<file path="src/rtl/multicycle_ctrl_fsm_pkg.sv">
// rtl/multicycle_ctrl_fsm_pkg.sv - shared state, opcode and alu_op encodings for the multicycle sequencer
package ctrl_pkg;

    typedef enum logic [2:0] {
        S_FETCH  = 3'd0,
        S_DECODE = 3'd1,
        S_EXEC   = 3'd2,
        S_MEM    = 3'd3,
        S_WB     = 3'd4,
        S_HALT   = 3'd7
    } state_t;

    localparam logic [6:0] OP_R      = 7'b0110011;
    localparam logic [6:0] OP_I      = 7'b0010011;
    localparam logic [6:0] OP_LOAD   = 7'b0000011;
    localparam logic [6:0] OP_STORE  = 7'b0100011;
    localparam logic [6:0] OP_BRANCH = 7'b1100011;

    localparam logic [1:0] ALU_ADD   = 2'b00;
    localparam logic [1:0] ALU_SUB   = 2'b01;
    localparam logic [1:0] ALU_FUNCT = 2'b10;

    typedef enum logic [2:0] {
        K_R,
        K_I,
        K_LOAD,
        K_STORE,
        K_BEQ,
        K_ILLEGAL
    } ikind_t;

    // Only beq (funct3=000) is supported among branches; other funct3 values are illegal.
    function automatic ikind_t classify(input logic [2:0] funct3, input logic [6:0] opcode);
        ikind_t k;
        k = K_ILLEGAL;
        case (opcode)
            OP_R:      k = K_R;
            OP_I:      k = K_I;
            OP_LOAD:   k = K_LOAD;
            OP_STORE:  k = K_STORE;
            OP_BRANCH: k = (funct3 == 3'b000) ? K_BEQ : K_ILLEGAL;
            default:   k = K_ILLEGAL;
        endcase
        return k;
    endfunction

endpackage

</file>
<file path="src/rtl/multicycle_ctrl_fsm_if.sv">
// rtl/multicycle_ctrl_fsm_if.sv - unified memory port between sequencer (master) and memory (slave)
interface multicycle_ctrl_fsm_if;
    logic [31:0] mem_rdata;
    logic        mem_ready;
    logic        mem_read;
    logic        mem_write;
    logic        iord;

    modport master (
        input  mem_rdata,
        input  mem_ready,
        output mem_read,
        output mem_write,
        output iord
    );

    modport slave (
        output mem_rdata,
        output mem_ready,
        input  mem_read,
        input  mem_write,
        input  iord
    );
endinterface

</file>
<file path="src/rtl/multicycle_ctrl_fsm_timeout.sv">
// rtl/multicycle_ctrl_fsm_timeout.sv - wait-cycle counter flagging a memory access that never completes
module ctrl_mem_timeout #(
    parameter int MEM_TIMEOUT = 16
) (
    input  logic i_clk,
    input  logic i_clr,
    input  logic i_cnt_en,
    output logic o_expired
);
    localparam int CW = (MEM_TIMEOUT > 1) ? $clog2(MEM_TIMEOUT) : 1;

    logic [CW-1:0] r_cnt;

    assign o_expired = (r_cnt == CW'(MEM_TIMEOUT - 1));

    // Holds at the final count; the controller leaves the wait state that same cycle.
    always_ff @(posedge i_clk) begin
        if (i_clr) begin
            r_cnt <= '0;
        end else if (i_cnt_en && !o_expired) begin
            r_cnt <= r_cnt + 1'b1;
        end
    end
endmodule

</file>
<file path="src/rtl/multicycle_ctrl_fsm.sv">
// rtl/multicycle_ctrl_fsm.sv - FETCH/DECODE/EXEC/MEM/WB control sequencer with retire count and error flags
module multicycle_ctrl_fsm
    import ctrl_pkg::*;
#(
    parameter int MEM_TIMEOUT = 16,
    parameter int RETIRE_W    = 32
) (
    input  logic                 i_clk,
    input  logic                 i_reset,
    multicycle_ctrl_fsm_if.master mem,
    input  logic                 i_alu_zero,
    output logic                 o_ir_write,
    output logic                 o_pc_write,
    output logic                 o_pc_src,
    output logic                 o_reg_write,
    output logic                 o_mem_to_reg,
    output logic                 o_alu_src,
    output logic [1:0]           o_alu_op,
    output logic                 o_beq_signal,
    output logic                 o_sw_D_signal,
    output logic                 o_illegal,
    output logic                 o_bus_err,
    output logic [2:0]           o_state,
    output logic [RETIRE_W-1:0]  o_retired
);
    state_t                r_state;
    state_t                w_next;
    logic [31:0]           r_ir;
    logic                  r_illegal;
    logic                  r_bus_err;
    logic [RETIRE_W-1:0]   r_retired;

    ikind_t                w_kind;
    logic                  w_expired;
    logic                  w_cnt_en;
    logic                  w_tmo_clr;
    logic                  w_retire;
    logic                  w_set_ill;
    logic                  w_set_be;
    logic                  w_mem_read;
    logic                  w_mem_write;
    logic                  w_iord;
    logic                  w_unused_ir;

    assign w_kind      = classify(r_ir[14:12], r_ir[6:0]);
    assign w_unused_ir = &{1'b0, r_ir[31:15], r_ir[11:7]};

    assign w_tmo_clr = i_reset || (w_next != r_state) || mem.mem_ready;

    ctrl_mem_timeout #(
        .MEM_TIMEOUT (MEM_TIMEOUT)
    ) u_timeout (
        .i_clk     (i_clk),
        .i_clr     (w_tmo_clr),
        .i_cnt_en  (w_cnt_en),
        .o_expired (w_expired)
    );

    always_comb begin
        w_next        = r_state;
        w_cnt_en      = 1'b0;
        w_retire      = 1'b0;
        w_set_ill     = 1'b0;
        w_set_be      = 1'b0;
        w_mem_read    = 1'b0;
        w_mem_write   = 1'b0;
        w_iord        = 1'b0;
        o_ir_write    = 1'b0;
        o_pc_write    = 1'b0;
        o_pc_src      = 1'b0;
        o_reg_write   = 1'b0;
        o_mem_to_reg  = 1'b0;
        o_alu_src     = 1'b0;
        o_alu_op      = ALU_ADD;
        o_beq_signal  = 1'b0;
        o_sw_D_signal = 1'b0;

        case (r_state)
            S_FETCH: begin
                w_mem_read = 1'b1;
                if (mem.mem_ready) begin
                    o_ir_write = 1'b1;
                    o_pc_write = 1'b1;
                    w_next     = S_DECODE;
                end else begin
                    w_cnt_en = 1'b1;
                    if (w_expired) begin
                        w_set_be = 1'b1;
                        w_next   = S_HALT;
                    end
                end
            end
            S_DECODE: begin
                o_beq_signal  = (w_kind == K_BEQ);
                o_sw_D_signal = (w_kind == K_STORE);
                if (w_kind == K_ILLEGAL) begin
                    w_set_ill = 1'b1;
                    w_next    = S_HALT;
                end else begin
                    w_next = S_EXEC;
                end
            end
            S_EXEC: begin
                case (w_kind)
                    K_R: begin
                        o_alu_op = ALU_FUNCT;
                        w_next   = S_WB;
                    end
                    K_I: begin
                        o_alu_src = 1'b1;
                        o_alu_op  = ALU_FUNCT;
                        w_next    = S_WB;
                    end
                    K_LOAD: begin
                        o_alu_src = 1'b1;
                        w_next    = S_MEM;
                    end
                    K_STORE: begin
                        o_alu_src     = 1'b1;
                        o_sw_D_signal = 1'b1;
                        w_next        = S_MEM;
                    end
                    K_BEQ: begin
                        o_alu_op     = ALU_SUB;
                        o_beq_signal = 1'b1;
                        o_pc_src     = 1'b1;
                        o_pc_write   = i_alu_zero;
                        w_retire     = 1'b1;
                        w_next       = S_FETCH;
                    end
                    default: w_next = S_HALT;
                endcase
            end
            S_MEM: begin
                w_iord        = 1'b1;
                w_mem_read    = (w_kind == K_LOAD);
                w_mem_write   = (w_kind == K_STORE);
                o_sw_D_signal = (w_kind == K_STORE);
                if (mem.mem_ready) begin
                    if (w_kind == K_LOAD) begin
                        w_next = S_WB;
                    end else begin
                        w_retire = 1'b1;
                        w_next   = S_FETCH;
                    end
                end else begin
                    w_cnt_en = 1'b1;
                    if (w_expired) begin
                        w_set_be = 1'b1;
                        w_next   = S_HALT;
                    end
                end
            end
            S_WB: begin
                o_reg_write  = 1'b1;
                o_mem_to_reg = (w_kind == K_LOAD);
                w_retire     = 1'b1;
                w_next       = S_FETCH;
            end
            S_HALT: w_next = S_HALT;
            default: w_next = S_HALT;
        endcase

        // Reset aborts whatever the state register holds: nothing may be requested or committed.
        if (i_reset) begin
            w_mem_read    = 1'b0;
            w_mem_write   = 1'b0;
            w_iord        = 1'b0;
            o_ir_write    = 1'b0;
            o_pc_write    = 1'b0;
            o_pc_src      = 1'b0;
            o_reg_write   = 1'b0;
            o_mem_to_reg  = 1'b0;
            o_alu_src     = 1'b0;
            o_alu_op      = ALU_ADD;
            o_beq_signal  = 1'b0;
            o_sw_D_signal = 1'b0;
        end
    end

    always_ff @(posedge i_clk) begin
        if (i_reset) begin
            r_state   <= S_FETCH;
            r_ir      <= '0;
            r_illegal <= 1'b0;
            r_bus_err <= 1'b0;
            r_retired <= '0;
        end else begin
            r_state <= w_next;
            if (o_ir_write) begin
                r_ir <= mem.mem_rdata;
            end
            if (w_set_ill) begin
                r_illegal <= 1'b1;
            end
            if (w_set_be) begin
                r_bus_err <= 1'b1;
            end
            if (w_retire) begin
                r_retired <= r_retired + 1'b1;
            end
        end
    end

    assign mem.mem_read  = w_mem_read;
    assign mem.mem_write = w_mem_write;
    assign mem.iord      = w_iord;
    assign o_illegal     = r_illegal;
    assign o_bus_err     = r_bus_err;
    assign o_state       = r_state;
    assign o_retired     = r_retired;
endmodule

</file>
<file path="src/flat_wrapper.sv">
// flat-port wrapper written by rule: the top's interface ports become plain ports
module multicycle_ctrl_fsm_flat import ctrl_pkg::*;
#(
    parameter int MEM_TIMEOUT = 16,
    parameter int RETIRE_W    = 32
)
  (i_clk, i_reset, i_alu_zero, o_ir_write, o_pc_write, o_pc_src, o_reg_write, o_mem_to_reg, o_alu_src, o_alu_op, o_beq_signal, o_sw_D_signal, o_illegal, o_bus_err, o_state, o_retired, mem_mem_rdata, mem_mem_ready, mem_mem_read, mem_mem_write, mem_iord);
  multicycle_ctrl_fsm_if mem_i ();
  input  logic i_clk;
  input  logic i_reset;
  input  logic i_alu_zero;
  output logic o_ir_write;
  output logic o_pc_write;
  output logic o_pc_src;
  output logic o_reg_write;
  output logic o_mem_to_reg;
  output logic o_alu_src;
  output logic [1:0] o_alu_op;
  output logic o_beq_signal;
  output logic o_sw_D_signal;
  output logic o_illegal;
  output logic o_bus_err;
  output logic [2:0] o_state;
  output logic [RETIRE_W-1:0] o_retired;
  input wire logic [$bits(mem_i.mem_rdata)-1:0] mem_mem_rdata;
  input wire logic [$bits(mem_i.mem_ready)-1:0] mem_mem_ready;
  output wire logic [$bits(mem_i.mem_read)-1:0] mem_mem_read;
  output wire logic [$bits(mem_i.mem_write)-1:0] mem_mem_write;
  output wire logic [$bits(mem_i.iord)-1:0] mem_iord;
  assign mem_i.mem_rdata = mem_mem_rdata;
  assign mem_i.mem_ready = mem_mem_ready;
  assign mem_mem_read = mem_i.mem_read;
  assign mem_mem_write = mem_i.mem_write;
  assign mem_iord = mem_i.iord;
  multicycle_ctrl_fsm #(.MEM_TIMEOUT(MEM_TIMEOUT), .RETIRE_W(RETIRE_W)) u_core (.i_clk(i_clk), .i_reset(i_reset), .mem(mem_i), .i_alu_zero(i_alu_zero), .o_ir_write(o_ir_write), .o_pc_write(o_pc_write), .o_pc_src(o_pc_src), .o_reg_write(o_reg_write), .o_mem_to_reg(o_mem_to_reg), .o_alu_src(o_alu_src), .o_alu_op(o_alu_op), .o_beq_signal(o_beq_signal), .o_sw_D_signal(o_sw_D_signal), .o_illegal(o_illegal), .o_bus_err(o_bus_err), .o_state(o_state), .o_retired(o_retired));
endmodule
</file>
<file path="config.mk">
export PLATFORM = ihp-sg13g2
export DESIGN_NAME = multicycle_ctrl_fsm_flat
export DESIGN_NICKNAME = d
export VERILOG_FILES = /design/src/rtl/multicycle_ctrl_fsm_pkg.sv /design/src/rtl/multicycle_ctrl_fsm_if.sv /design/src/rtl/multicycle_ctrl_fsm_timeout.sv /design/src/rtl/multicycle_ctrl_fsm.sv /design/src/flat_wrapper.sv
export SDC_FILE = /design/constraint.sdc
export NUM_CORES = 1
export LEC_CHECK = 0
export BUFFER_PORTS_ARGS = -buffer_cell sg13g2_buf_2
export CORE_ASPECT_RATIO = 0.8
export CORE_MARGIN = 20
export CORE_UTILIZATION = 35
export DETAILED_ROUTE_END_ITERATION = 10
export GPL_TIMING_DRIVEN = 0
export HOLD_SLACK_MARGIN = 0.02
export PLACE_DENSITY = 0.64
export SYNTH_ARGS = -nofsm -noshare
export SYNTH_HDL_FRONTEND = slang
export SYNTH_SLANG_ARGS = --single-unit
export TNS_END_PERCENT = 5
</file>
<file path="constraint.sdc">
create_clock -name i_clk -period 1.8 [get_ports i_clk]
set_clock_uncertainty 0.15 [all_clocks]
set_input_delay 0 -clock i_clk [delete_from_list [all_inputs] [get_ports i_clk]]
set_output_delay 0 -clock i_clk [all_outputs]
set_load 0.05 [all_outputs]
</file>
==> results.rst, run 1 <==
.. list-table::
   :header-rows: 1

   * - Metric
     - Value
   * - WL per Instance
     - 24.2 um
   * - Number of cells in the design after placement
     - 518
   * - Number of global-route vias before repair
     - 3226
   * - Detailed-route vias per instance
     - 5.64
   * - HPWL after DPL
     - 10300 um
   * - Endpoint class of the critical path
     - register
   * - Max-fanout violation count
     - 0
   * - Antenna-violating nets left
     - 0
   * - H-tree lvl count
     - 3
   * - Kind of path behind the tightest hold check
     - in -> reg
   * - CORE AREA
     - 15700 um^2
   * - Final worst hold slack
     - 0.0437 ns
   * - Number of placed I/O pins
     - 86
   * - Largest net degree at the start of global routing
     - 9
   * - Biggest fanout along the worst timing path
     - 8
   * - Number of standard cells after synthesis
     - 383
   * - Number of max-slew violations in the final report
     - 0
   * - Count of unresolved DRC violations after routing
     - 0
   * - Detailed-router iteration count before antenna repair
     - 4
   * - Quantity of I/O buffers inserted on ports
     - 62
   * - Violation count after the first detailed-routing iteration
     - 203
   * - Post-Route Utilization
     - 47.1%
   * - Die Wd
     - 184 um
   * - Fraction of layout cells with a size suffix above 1
     - 18.2%
   * - Die Footprint
     - 28600 um^2
   * - Run status
     - finished clean
   * - Flops & latches, synth
     - 51
   * - Antenna cells
     - 0
   * - Count of warnings emitted by yosys
     - 1
   * - Top library cells by usage in the layout, fill and taps aside
     - buf_2, tiehi, dfrbpq_1
   * - Final count of negative-setup-slack endpoints
     - 0
   * - Most frequent standard cell in the layout excluding fill and tap cells
     - buf_2
   * - Starting density of the core
     - 36.9%
   * - Most used flip-flop cell after synthesis
     - dfrbpq_1
   * - Final-stage net count
     - 581
   * - Via total after detailed routing
     - 3089
   * - First-pass GRT wire length
     - 20900 um
   * - Power density over the cells
     - 410 nW/um^2
   * - Number of buffers on the longest clock path
     - 2
   * - Worst-skew pair later-pin latency
     - 0.18 ns
   * - Worst slack at placement
     - -0.173 ns
   * - Post-route insts no fill
     - 548
   * - Number of cell rows
     - 29
   * - Num CTS Buffers
     - 9
   * - Clock-pin slew on the worst setup and hold paths
     - 0.03 ns
   * - Max frequency
     - 0.582 GHz
   * - WL final
     - 13200 um
   * - Initial antenna violation count
     - 0
   * - Overall routing resource usage
     - 6.44%
   * - Final setup slack of the worst path
     - 0.0819 ns
   * - Area growth syn-to-layout
     - 27.5%
   * - Layout fillers
     - 950
   * - Required arrival time at the worst endpoint
     - 1.71 ns
   * - Final Cell Area
     - 7410 um^2
   * - Setup_tns
     - 0 ns
   * - Library cells used by synthesis
     - 34
   * - Number of hold-slack violations in the final timing report
     - 0
   * - Fin crit share
     - 95.5%
   * - Max capacitance violation total
     - 0
   * - Minimum period implied by the final worst setup slack
     - 1.72 ns
   * - Placer Congestion
     - 0.491
   * - Largest vdd supply drop
     - 6.75 mV
   * - Sequential cell area fraction in the yosys report
     - 43.0%
   * - Combined area of all synthesized cells
     - 5810 um^2
   * - Syn avg cell area
     - 15.2 um^2
   * - Tapcells inserted
     - 0
   * - Path type of the worst setup path
     - reg -> reg
   * - Library cell used as clock root buffer
     - buf_8
   * - Arrival time reported for the critical path endpoint
     - 1.63 ns
   * - Number of clock sinks seen by CTS
     - 51
   * - Transition time at the pin with the least slew margin
     - 0.329 ns
   * - TritonCTS clock tree
     - done
   * - RSZ-0062 raised after global routing
     - yes
   * - Static leakage
     - 552 nW
   * - Total power consumption of the routed design
     - 3.04 mW
   * - Chip height
     - 155 um
   * - Worst Setup Start Kind
     - register
   * - Area after DPL
     - 6910 um^2
   * - Worst max-slew margin expressed relative to the limit
     - 86.9%
   * - GRT overflow
     - 0
report_power, final:
part	switching, mW	total [mW]	internal [mW]
sequential	0.0460	1.68	1.63
combinational	0.450	0.692	0.242
clock	0.292	0.669	0.376
final cells by class:
class	count	area [um^2]	area share, %
clock buffer	9	212	2.87
tie	51	370	5.00
sequential	51	2500	33.8
timing repair buffer	102	980	13.2
inverter	8	43.5	0.588
clock inverter	5	27.2	0.367
multi-input combinational	297	3060	41.3
buffer	25	218	2.94
registers in the layout, indices dropped and copies added (netlist names):
register,count
u_core.o_illegal,1
u_core.o_retired,32
u_core.o_bus_err,1
u_core.u_timeout.r_cnt,4
u_core.r_ir,10
u_core.o_state,3
worst paths after layout:
check	startpoint	to	slack [ns]	depth (start not counted)
setup / recovery	u_core.r_ir[4]	u_core.o_retired[31]	0.08	9
hold / removal	mem_mem_ready	u_core.r_ir[0]	0.04	5
setup reg to reg	u_core.r_ir[4]	u_core.o_retired[31]	0.08	9
hold reg to reg	u_core.o_bus_err	u_core.o_bus_err	0.13	2
cells by family after synthesis:
| family | synth area share (%) |
|---|---|
| flip-flops | 43.0 |
| AND/OR/NAND/NOR | 30.7 |
| AO/OA/AOI/OAI | 11.0 |
| other | 0.125 |
| multiplexers | 10.0 |
| XOR/XNOR | 0.500 |
| buffers and inverters | 4.62 |
timing repair:
item	CTS	global route
endpoints found under the setup margin	17	20
hold endpoints to repair	10	0
setup buffers	5	1
cloned	0	0
pin swaps	3	2
hold buffers	11	0
gates resized for setup	5	7
Yosys cell counts, types with 2 or more instances:
master	instances	share of area, %
dfrbpq_1	51	43
nor2_1	47	5.9
a21oi_1	45	7.0
nand2_1	35	4.4
nor2b_1	35	5.5
mux2_1	32	10
buf_1	20	2.5
nand4_1	18	3.4
nand3_1	15	2.3
nor3_1	10	1.6
and2_1	9	1.4
inv_1	8	0.75
o21ai_1	8	1.2
and4_1	6	1.5
a21o_1	4	0.87
a221oi_1	4	1.0
nor4_1	4	0.75
and3_2	3	0.66
buf_2	3	0.47
nand2b_1	3	0.47
nor3_2	3	0.84
a21oi_2	2	0.50
a22oi_1	2	0.37
buf_4	2	0.50
or2_1	2	0.31
or3_1	2	0.44
or4_1	2	0.50
xnor2_1	2	0.50
critical path, stage by stage, from the launching register on:
cell and delay [ns]:
dfrbpq_2 0.21, nand2b_1 0.10, or4_1 0.25, or3_1 0.17
buf_2 0.09, buf_2 0.12, buf_4 0.10, buf_2 0.11
a21oi_1 0.11, mux2_1 0.18
routing by layer:
| layer | wire length [um] | part of all wire, % | global-route usage [%] |
|---|---|---|---|
| Metal5 | 0 | 0 | 0 |
| Metal4 | 216 | 1.6 | 0 |
| Metal3 | 5940 | 45 | 10.5 |
| Metal2 | 7090 | 54 | 15.8 |
(Power assumes the default switching activity.)
==> inputs of run 2 (changes only) <==
- SYNTH_HIERARCHICAL: not set -> 1
==> results.rst, run 2 <==
.. list-table::
   :header-rows: 1

   * - Metric
     - Value
   * - Setup_tns
     - 0 ns (unchanged)
   * - Number of standard cells after synthesis
     - 373 (-2.6%)
   * - Detail Route Metal4 WL
     - 365 um (+69%)
   * - Final Cell Area
     - 7150 um^2 (-3.5%)
   * - Top library cells by usage in the layout, fill and taps aside
     - buf_2, nor2_1, dfrbpq_1, tiehi, buf_1
   * - GRT overflow
     - 0 (unchanged)
   * - Most frequent cell after synthesis
     - nor2_1
   * - Max-fanout violation count
     - 0 (unchanged)
   * - Worst-skew pair later-pin latency
     - 0.18 ns (about the same)
   * - Flip-flop count of the largest register after layout
     - 32 (unchanged)
   * - Buffers & Inverters on Critical Path
     - 3 (-1)
   * - Number of placed I/O pins
     - 86 (unchanged)
   * - Routed length on Metal3
     - 5570 um (-6.3%)
   * - Detailed-route vias per instance
     - 5.64 (+0.13%)
   * - Top layer in use
     - Metal5
   * - Library cells used by synthesis
     - 28 (-18%)
   * - Syn avg cell area
     - 14.9 um^2 (-1.6%)
   * - Number of clock sinks seen by CTS
     - 51 (unchanged)
   * - Multi-input gate area in the final layout
     - 2810 um^2 (-8.1%)
   * - Count of warnings emitted by yosys
     - 5 (+4)
   * - WP depth
     - 8 (-1)
   * - Quantity of I/O buffers inserted on ports
     - 62 (unchanged)
   * - Die Footprint
     - 27600 um^2 (-3.2%)
   * - WHS Path Cells
     - 4 (-1)
   * - Biggest area consumer among synthesized cells
     - dfrbpq_1
   * - Final-stage net count
     - 570 (-1.9%)
   * - Largest vdd supply drop
     - 3.52 mV (-48%)
   * - Total power consumption of the routed design
     - 3.25 mW (+7.0%)
   * - Most frequent standard cell in the layout excluding fill and tap cells
     - buf_2
   * - Area after DPL
     - 6640 um^2 (-3.9%)
   * - Clock-pin slew on the worst setup and hold paths
     - 0.03 ns (about the same)
   * - Num CTS Buffers
     - 9 (unchanged)
   * - Slowest cell delay on critical path
     - 0.26 ns (about the same)
   * - Fraction of layout cells with a size suffix above 1
     - 16.0% (-2.2 points)
   * - Starting density of the core
     - 36.1% (-0.83 points)
   * - RSZ-0062 raised after global routing
     - yes
   * - Detailed-router iteration count before antenna repair
     - 4 (unchanged)
   * - Biggest fanout along the worst timing path
     - 8 (unchanged)
   * - Endpoint class of the critical path
     - register
   * - Cell class contributing the biggest share of worst-path delay
     - simple AND/OR/NAND/NOR gates
   * - Via total after detailed routing
     - 3031 (-1.9%)
   * - Post-synth top cells
     - nor2_1, dfrbpq_1, nand2_1
   * - Required arrival time at the worst endpoint
     - 1.71 ns (about the same)
   * - Worst Setup Start Kind
     - register
   * - Static leakage
     - 545 nW (-1.4%)
   * - Initial antenna violation count
     - 0 (unchanged)
   * - Number of buffers on the longest clock path
     - 2 (unchanged)
   * - Arrival time reported for the critical path endpoint
     - 1.65 ns (+0.02 ns)
   * - Most used flip-flop cell after synthesis
     - dfrbpq_1
   * - Critical path cell sequence
     - nand2b_1 > nor4_1 > a221oi_1 > buf_2 > buf_2 > buf_2 > nor4_1 > mux2_1
   * - HPWL after DPL
     - 10100 um (-2.1%)
   * - Number of global-route vias before repair
     - 3054 (-5.3%)
   * - Minimum period implied by the final worst setup slack
     - 1.74 ns (+0.0176 ns)
   * - CP max stage cell
     - dfrbpq_1
   * - Count of unresolved DRC violations after routing
     - 0 (unchanged)
   * - Depth of the worst register-to-register path
     - 8 (-1)
   * - Cell types occupying the most area after synthesis
     - dfrbpq_1, mux2_1, nor2_1, a21oi_1, nor3_1
   * - Area taken by flip-flops and latches
     - 2500 um^2 (about the same)
   * - Power density over the cells
     - 455 nW/um^2 (+11%)
   * - Antenna cells
     - 0 (unchanged)
   * - Most frequent cell on the critical path
     - buf_2
   * - CORE AREA
     - 15400 um^2 (-2.0%)
   * - WL per Instance
     - 24.0 um (-0.73%)
   * - Path type of the worst setup path
     - reg -> reg
   * - Placer Congestion
     - 0.521 (+6.1%)
   * - Combined area of all synthesized cells
     - 5560 um^2 (-4.2%)
   * - Routed length on Metal2
     - 6950 um (-2.0%)
   * - H-tree lvl count
     - 3 (unchanged)
   * - Final count of negative-setup-slack endpoints
     - 0 (unchanged)
   * - Max frequency
     - 0.576 GHz (-1.0%)
   * - Transition time at the pin with the least slew margin
     - 0.339 ns (+0.0101 ns)
   * - Number of cell rows
     - 29 (unchanged)
   * - Overall routing resource usage
     - 6.24% (-0.20 points)
   * - Chip height
     - 153 um (-1.6%)
   * - Sequential cell area fraction in the yosys report
     - 44.9% (+1.9 points)
   * - Tapcells inserted
     - 0 (unchanged)
   * - Library cell used as clock root buffer
     - buf_8
   * - Flops & latches, synth
     - 51 (unchanged)
   * - WL final
     - 12900 um (-2.7%)
   * - Number of max-slew violations in the final report
     - 0 (unchanged)
   * - Kind of path behind the tightest hold check
     - in -> reg
   * - Synth top area share
     - 44.9% (+1.9 points)
   * - Largest net degree at the start of global routing
     - 9 (unchanged)
   * - Die Wd
     - 181 um (-1.7%)
   * - Area growth syn-to-layout
     - 28.5%
   * - Max capacitance violation total
     - 0 (unchanged)
   * - Violation count after the first detailed-routing iteration
     - 176 (-13%)
   * - Post-Route Utilization
     - 46.4% (-0.71 points)
   * - Fin crit share
     - 96.4% (+0.98 points)
   * - Number of hold-slack violations in the final timing report
     - 0 (unchanged)
   * - First-pass GRT wire length
     - 19800 um (-5.4%)
   * - Worst max-slew margin expressed relative to the limit
     - 86.5% (-0.40 points)
   * - Run status
     - finished clean
   * - Layout fillers
     - 954 (+0.42%)
   * - TritonCTS clock tree
     - done
   * - Antenna-violating nets left
     - 0 (unchanged)
[run 2: kinds of logic (layout without fill, tap and decap cells)]
logic type / Yosys count / after routing / share of synthesized area, %
AND/OR/NAND/NOR: 206 / 206 / 32.8
flip-flops: 51 / 51 / 44.9
AO/OA/AOI/OAI: 43 / 43 / 7.30
buffers and inverters: 40 / 155 / 4.79
multiplexers: 28 / 28 / 9.13
XOR/XNOR: 3 / 3 / 0.783
other: 2 / 51 / 0.261
[run 2: what timing repair did]
| action | in CTS | in global routing |
|---|---|---|
| setup endpoints to repair | 25 | 28 |
| pin swaps | 2 | 1 |
| hold endpoints to repair | 15 | 0 |
| setup buffers | 3 | 3 |
| hold buffers | 12 | 0 |
| gates resized for setup | 0 | 7 |
[run 2: power breakdown]
part           internal [mW]  switching, mW
clock                  0.377          0.300
sequential              1.65         0.0651
combinational          0.278          0.587
total                   2.30          0.952
[run 2: area by class of cell]
cell class	count	share of cell area, %
multi-input combinational	280	39.3
buffer	24	2.51
inverter	16	1.22
sequential	51	34.9
clock inverter	5	0.381
tie	51	5.18
clock buffer	9	2.97
timing repair buffer	101	13.5
[run 2: final timing paths]
kind | start | endpoint | slack [ns]
max | u_core/o_state[1] | u_core/o_retired[6] | 0.06
min | i_reset | u_core/o_retired[24] | 0.06
max reg2reg | u_core/o_state[1] | u_core/o_retired[6] | 0.06
min reg2reg | u_core/o_bus_err | u_core/o_bus_err | 0.13
[run 2: worst register-to-register path, stage by stage (launching register included)]
cell and delay (ns):
dfrbpq_1 0.26, nand2b_1 0.12, nor4_1 0.15, a221oi_1 0.13
buf_2 0.16, buf_2 0.11, buf_2 0.12, nor4_1 0.21
mux2_1 0.20
[run 2: metal layers]
layer	GRT usage, %	vias to the layer above
Metal1	-	1598
Metal2	16.0	1367
Metal3	9.49	64
Metal4	0.310	2
Metal5	0	-
[run 2: per-stage QoR]
stage | hold slack [ns] | instances | setup slack [ns]
after CTS | 0.0605 | 534 | -0.0163
after global placement | 0.0220 | 484 | 0.0330
after detailed placement | 0.0315 | 505 | -0.103
after global routing | 0.0743 | 537 | -0.00917
after floorplan | -0.0442 | 422 | 0.0472
final | 0.0647 | 537 | 0.0643
==> inputs of run 3 (changes only) <==
- PLACE_DENSITY: 0.64 -> not set
- PLACE_DENSITY_LB_ADDON: not set -> 0.25
==> results.rst, run 3 (synthesized netlist as in run 2, its figures left out) <==
.. list-table::
   :header-rows: 1

   * - Metric
     - Value
   * - Run status
     - finished clean
   * - Worst-skew pair later-pin latency
     - 0.17 ns (about the same)
   * - Kind of path behind the tightest hold check
     - in -> reg
   * - Static leakage
     - 542 nW (-0.53%)
   * - Number of buffers on the longest clock path
     - 2 (unchanged)
   * - Capture endpoint of the worst hold path
     - u_core/o_retired[25]
   * - WL per Instance
     - 23.8 um (-0.87%)
   * - Transition time at the pin with the least slew margin
     - 0.303 ns (-0.0361 ns)
   * - Required arrival time at the worst endpoint
     - 1.71 ns (about the same)
   * - Max frequency
     - 0.586 GHz (+1.7%)
   * - Worst Setup Start Kind
     - register
   * - WL final
     - 12700 um (-1.1%)
   * - Clock-pin slew on the worst setup and hold paths
     - 0.03 ns (about the same)
   * - Power density over the cells
     - 454 nW/um^2 (-0.25%)
   * - Number of cell rows
     - 29 (unchanged)
   * - Internal power
     - 2.31 mW (+0.57%)
   * - Number of cells in the design after placement
     - 505 (unchanged)
   * - Switching power as a share of total power
     - 29.3% (about the same)
   * - Detailed-route vias per instance
     - 5.65 (about the same)
   * - Quantity of I/O buffers inserted on ports
     - 62 (unchanged)
   * - WHS Path Cells
     - 4 (unchanged)
   * - Num CTS Buffers
     - 9 (unchanged)
   * - Number of clock sinks seen by CTS
     - 51 (unchanged)
   * - Proportion of power drawn by the clock network
     - 20.5% (-0.3 points)
   * - Count of unresolved DRC violations after routing
     - 0 (unchanged)
   * - Fraction of layout cells with a size suffix above 1
     - 17.0% (+0.96 points)
   * - GRT overflow
     - 0 (unchanged)
   * - Largest net degree at the start of global routing
     - 9 (unchanged)
   * - Setup_tns
     - 0 ns (unchanged)
   * - Chip height
     - 153 um (unchanged)
   * - Via total after detailed routing
     - 3026 (-0.16%)
   * - Placer Congestion
     - 0.519 (-0.38%)
   * - Max capacitance violation total
     - 0 (unchanged)
   * - Layout fillers
     - 950 (-0.42%)
   * - First-pass GRT wire length
     - 19800 um (-0.11%)
   * - Reg-to-reg endpoint
     - u_core/o_retired[10]
   * - Library cell used as clock root buffer
     - buf_8
   * - Path type of the worst setup path
     - reg -> reg
   * - FF-to-FF setup slack
     - 0.09 ns (+0.03 ns)
   * - Arrival time reported for the critical path endpoint
     - 1.61 ns (-0.04 ns)
   * - HPWL after DPL
     - 9780 um (-3.2%)
   * - Initial antenna violation count
     - 0 (unchanged)
   * - Most frequent standard cell in the layout excluding fill and tap cells
     - buf_2
   * - Post-route insts no fill
     - 536 (-0.19%)
   * - Sw power
     - 958 uW (+0.62%)
   * - Area taken by flip-flops and latches
     - 2500 um^2 (unchanged)
   * - Multi-input gate area in the final layout
     - 2850 um^2 (+1.5%)
   * - Flip-flop count of the largest register after layout
     - 32 (unchanged)
   * - Endpoint class of the critical path
     - register
   * - RSZ-0062 raised after global routing
     - yes
   * - Min-delay src
     - i_reset
   * - Number of hold-slack violations in the final timing report
     - 0 (unchanged)
   * - Overall routing resource usage
     - 6.23% (-0.014 points)
   * - Detail Route Metal4 WL
     - 425 um (+16%)
   * - Share of power burned in combinational logic
     - 27.2% (+0.6 points)
   * - CORE AREA
     - 15400 um^2 (unchanged)
   * - Number of placed I/O pins
     - 86 (unchanged)
   * - Final-stage net count
     - 569 (-0.18%)
   * - Die Footprint
     - 27600 um^2 (unchanged)
   * - Final count of negative-setup-slack endpoints
     - 0 (unchanged)
   * - Fin crit share
     - 94.8% (-1.7 points)
   * - Violation count after the first detailed-routing iteration
     - 131 (-26%)
   * - Number of max-slew violations in the final report
     - 0 (unchanged)
   * - Max-fanout violation count
     - 0 (unchanged)
   * - Tapcells inserted
     - 0 (unchanged)
   * - Antenna-violating nets left
     - 0 (unchanged)
   * - Depth of the worst register-to-register path
     - 8 (unchanged)
   * - Portion of total power attributed to sequential cells
     - 52.2% (-0.4 points)
   * - Area growth syn-to-layout
     - 29.6%
   * - Minimum period implied by the final worst setup slack
     - 1.71 ns (-0.0298 ns)
   * - Number of global-route vias before repair
     - 3054 (unchanged)
   * - R2r startpoint
     - u_core/r_ir[4]
   * - Detailed-router iteration count before antenna repair
     - 4 (unchanged)
   * - Largest vdd supply drop
     - 2.37 mV (-33%)
   * - H-tree lvl count
     - 3 (unchanged)
   * - Top library cells by usage in the layout, fill and taps aside
     - buf_2, nor2_1, dfrbpq_1, tiehi, buf_1
   * - Antenna cells
     - 0 (unchanged)
   * - Routed length on Metal3
     - 5700 um (+2.3%)
   * - Routed length on Metal2
     - 6630 um (-4.6%)
   * - Worst max-slew margin expressed relative to the limit
     - 87.9% (+1.4 points)
   * - TritonCTS clock tree
     - done
   * - Starting density of the core
     - 36.1% (unchanged)
   * - Die Wd
     - 181 um (unchanged)
   * - Biggest fanout along the worst timing path
     - 8 (unchanged)
-- run 3: changes by cell type in the layout (fill, tap and decap cells not counted) --
cell and delta:
dlygate4sd3_1 +1, buf_1 -2, buf_2 -3, nand2b_1 -1, nor3_1 -2, buf_4 +3, nand2b_2 +1, nor3_2 +2
nor4_2 +2, nor4_1 -2
-- run 3: layout make-up --
class | instances | area share (%)
multi-input combinational | 280 | 39.5
clock buffer | 9 | 2.94
timing repair buffer | 100 | 13.6
buffer | 24 | 2.57
clock inverter | 5 | 0.378
sequential | 51 | 34.7
tie | 51 | 5.13
inverter | 16 | 1.21
-- run 3: repair_timing --
action / CTS / global route
endpoints found under the setup margin: 19 / 28
gates cloned: 0 / 0
gates resized for setup: 4 / 9
pin swaps: 1 / 3
endpoints found under the hold margin: 14 / 0
setup buffers: 2 / 2
hold buffers: 13 / 0
-- run 3: layer usage --
layer	global-route usage, %	vias to the layer above	part of all wire, %
Metal2	15.5	1362	52
Metal1	-	1590	-
Metal3	10.0	74	45
Metal4	0	0	3.3
Metal5	0	-	0
-- run 3: through the flow --
step                power (mW)  hold WS [ns]  worst slack (ns)  utilization, %  cell area [um^2]
floorplan                 2.27       -0.0442            0.0472               -              5930
global placement          2.49        0.0218            0.0387            42.1              6490
detailed placement        2.55        0.0251            -0.174            43.1              6640
CTS                       3.26        0.0610           0.00885            46.3              7130
global route              3.42        0.0865           -0.0222            46.8              7210
finish                    3.27        0.0688            0.0940            46.8              7210
-- run 3: power by group through the flow --
stage          logic, mW  registers [mW]  clock network [mW]
2_1_floorplan      0.486            1.79                   0
3_3_place_gp       0.767            1.72                   0
3_5_place_dp       0.828            1.72                   0
4_1_cts            0.863            1.70               0.692
5_1_grt            0.968            1.72               0.739
6_report           0.890            1.71               0.672
-- run 3: how the worst max path moves through the flow --
stage                              from                    to  slack [ns]
floorplan             u_core/o_state[1]            o_pc_write        0.05
global placement    u_core/o_retired[3]  u_core/o_retired[25]        0.04
detailed placement  u_core/o_retired[3]  u_core/o_retired[21]       -0.17
CTS                      u_core/r_ir[6]   u_core/o_retired[8]       0.009
global route          u_core/o_state[1]            o_pc_write       -0.02
finish                   u_core/r_ir[4]  u_core/o_retired[10]        0.09
-- run 3: worst max-delay path: stages (launching register included) --
cell and delay, ns:
dfrbpq_1 0.21, nand2b_1 0.18, nor3_2 0.16, a221oi_1 0.14
buf_4 0.14, buf_2 0.10, buf_2 0.13, nor4_1 0.19
mux2_1 0.20
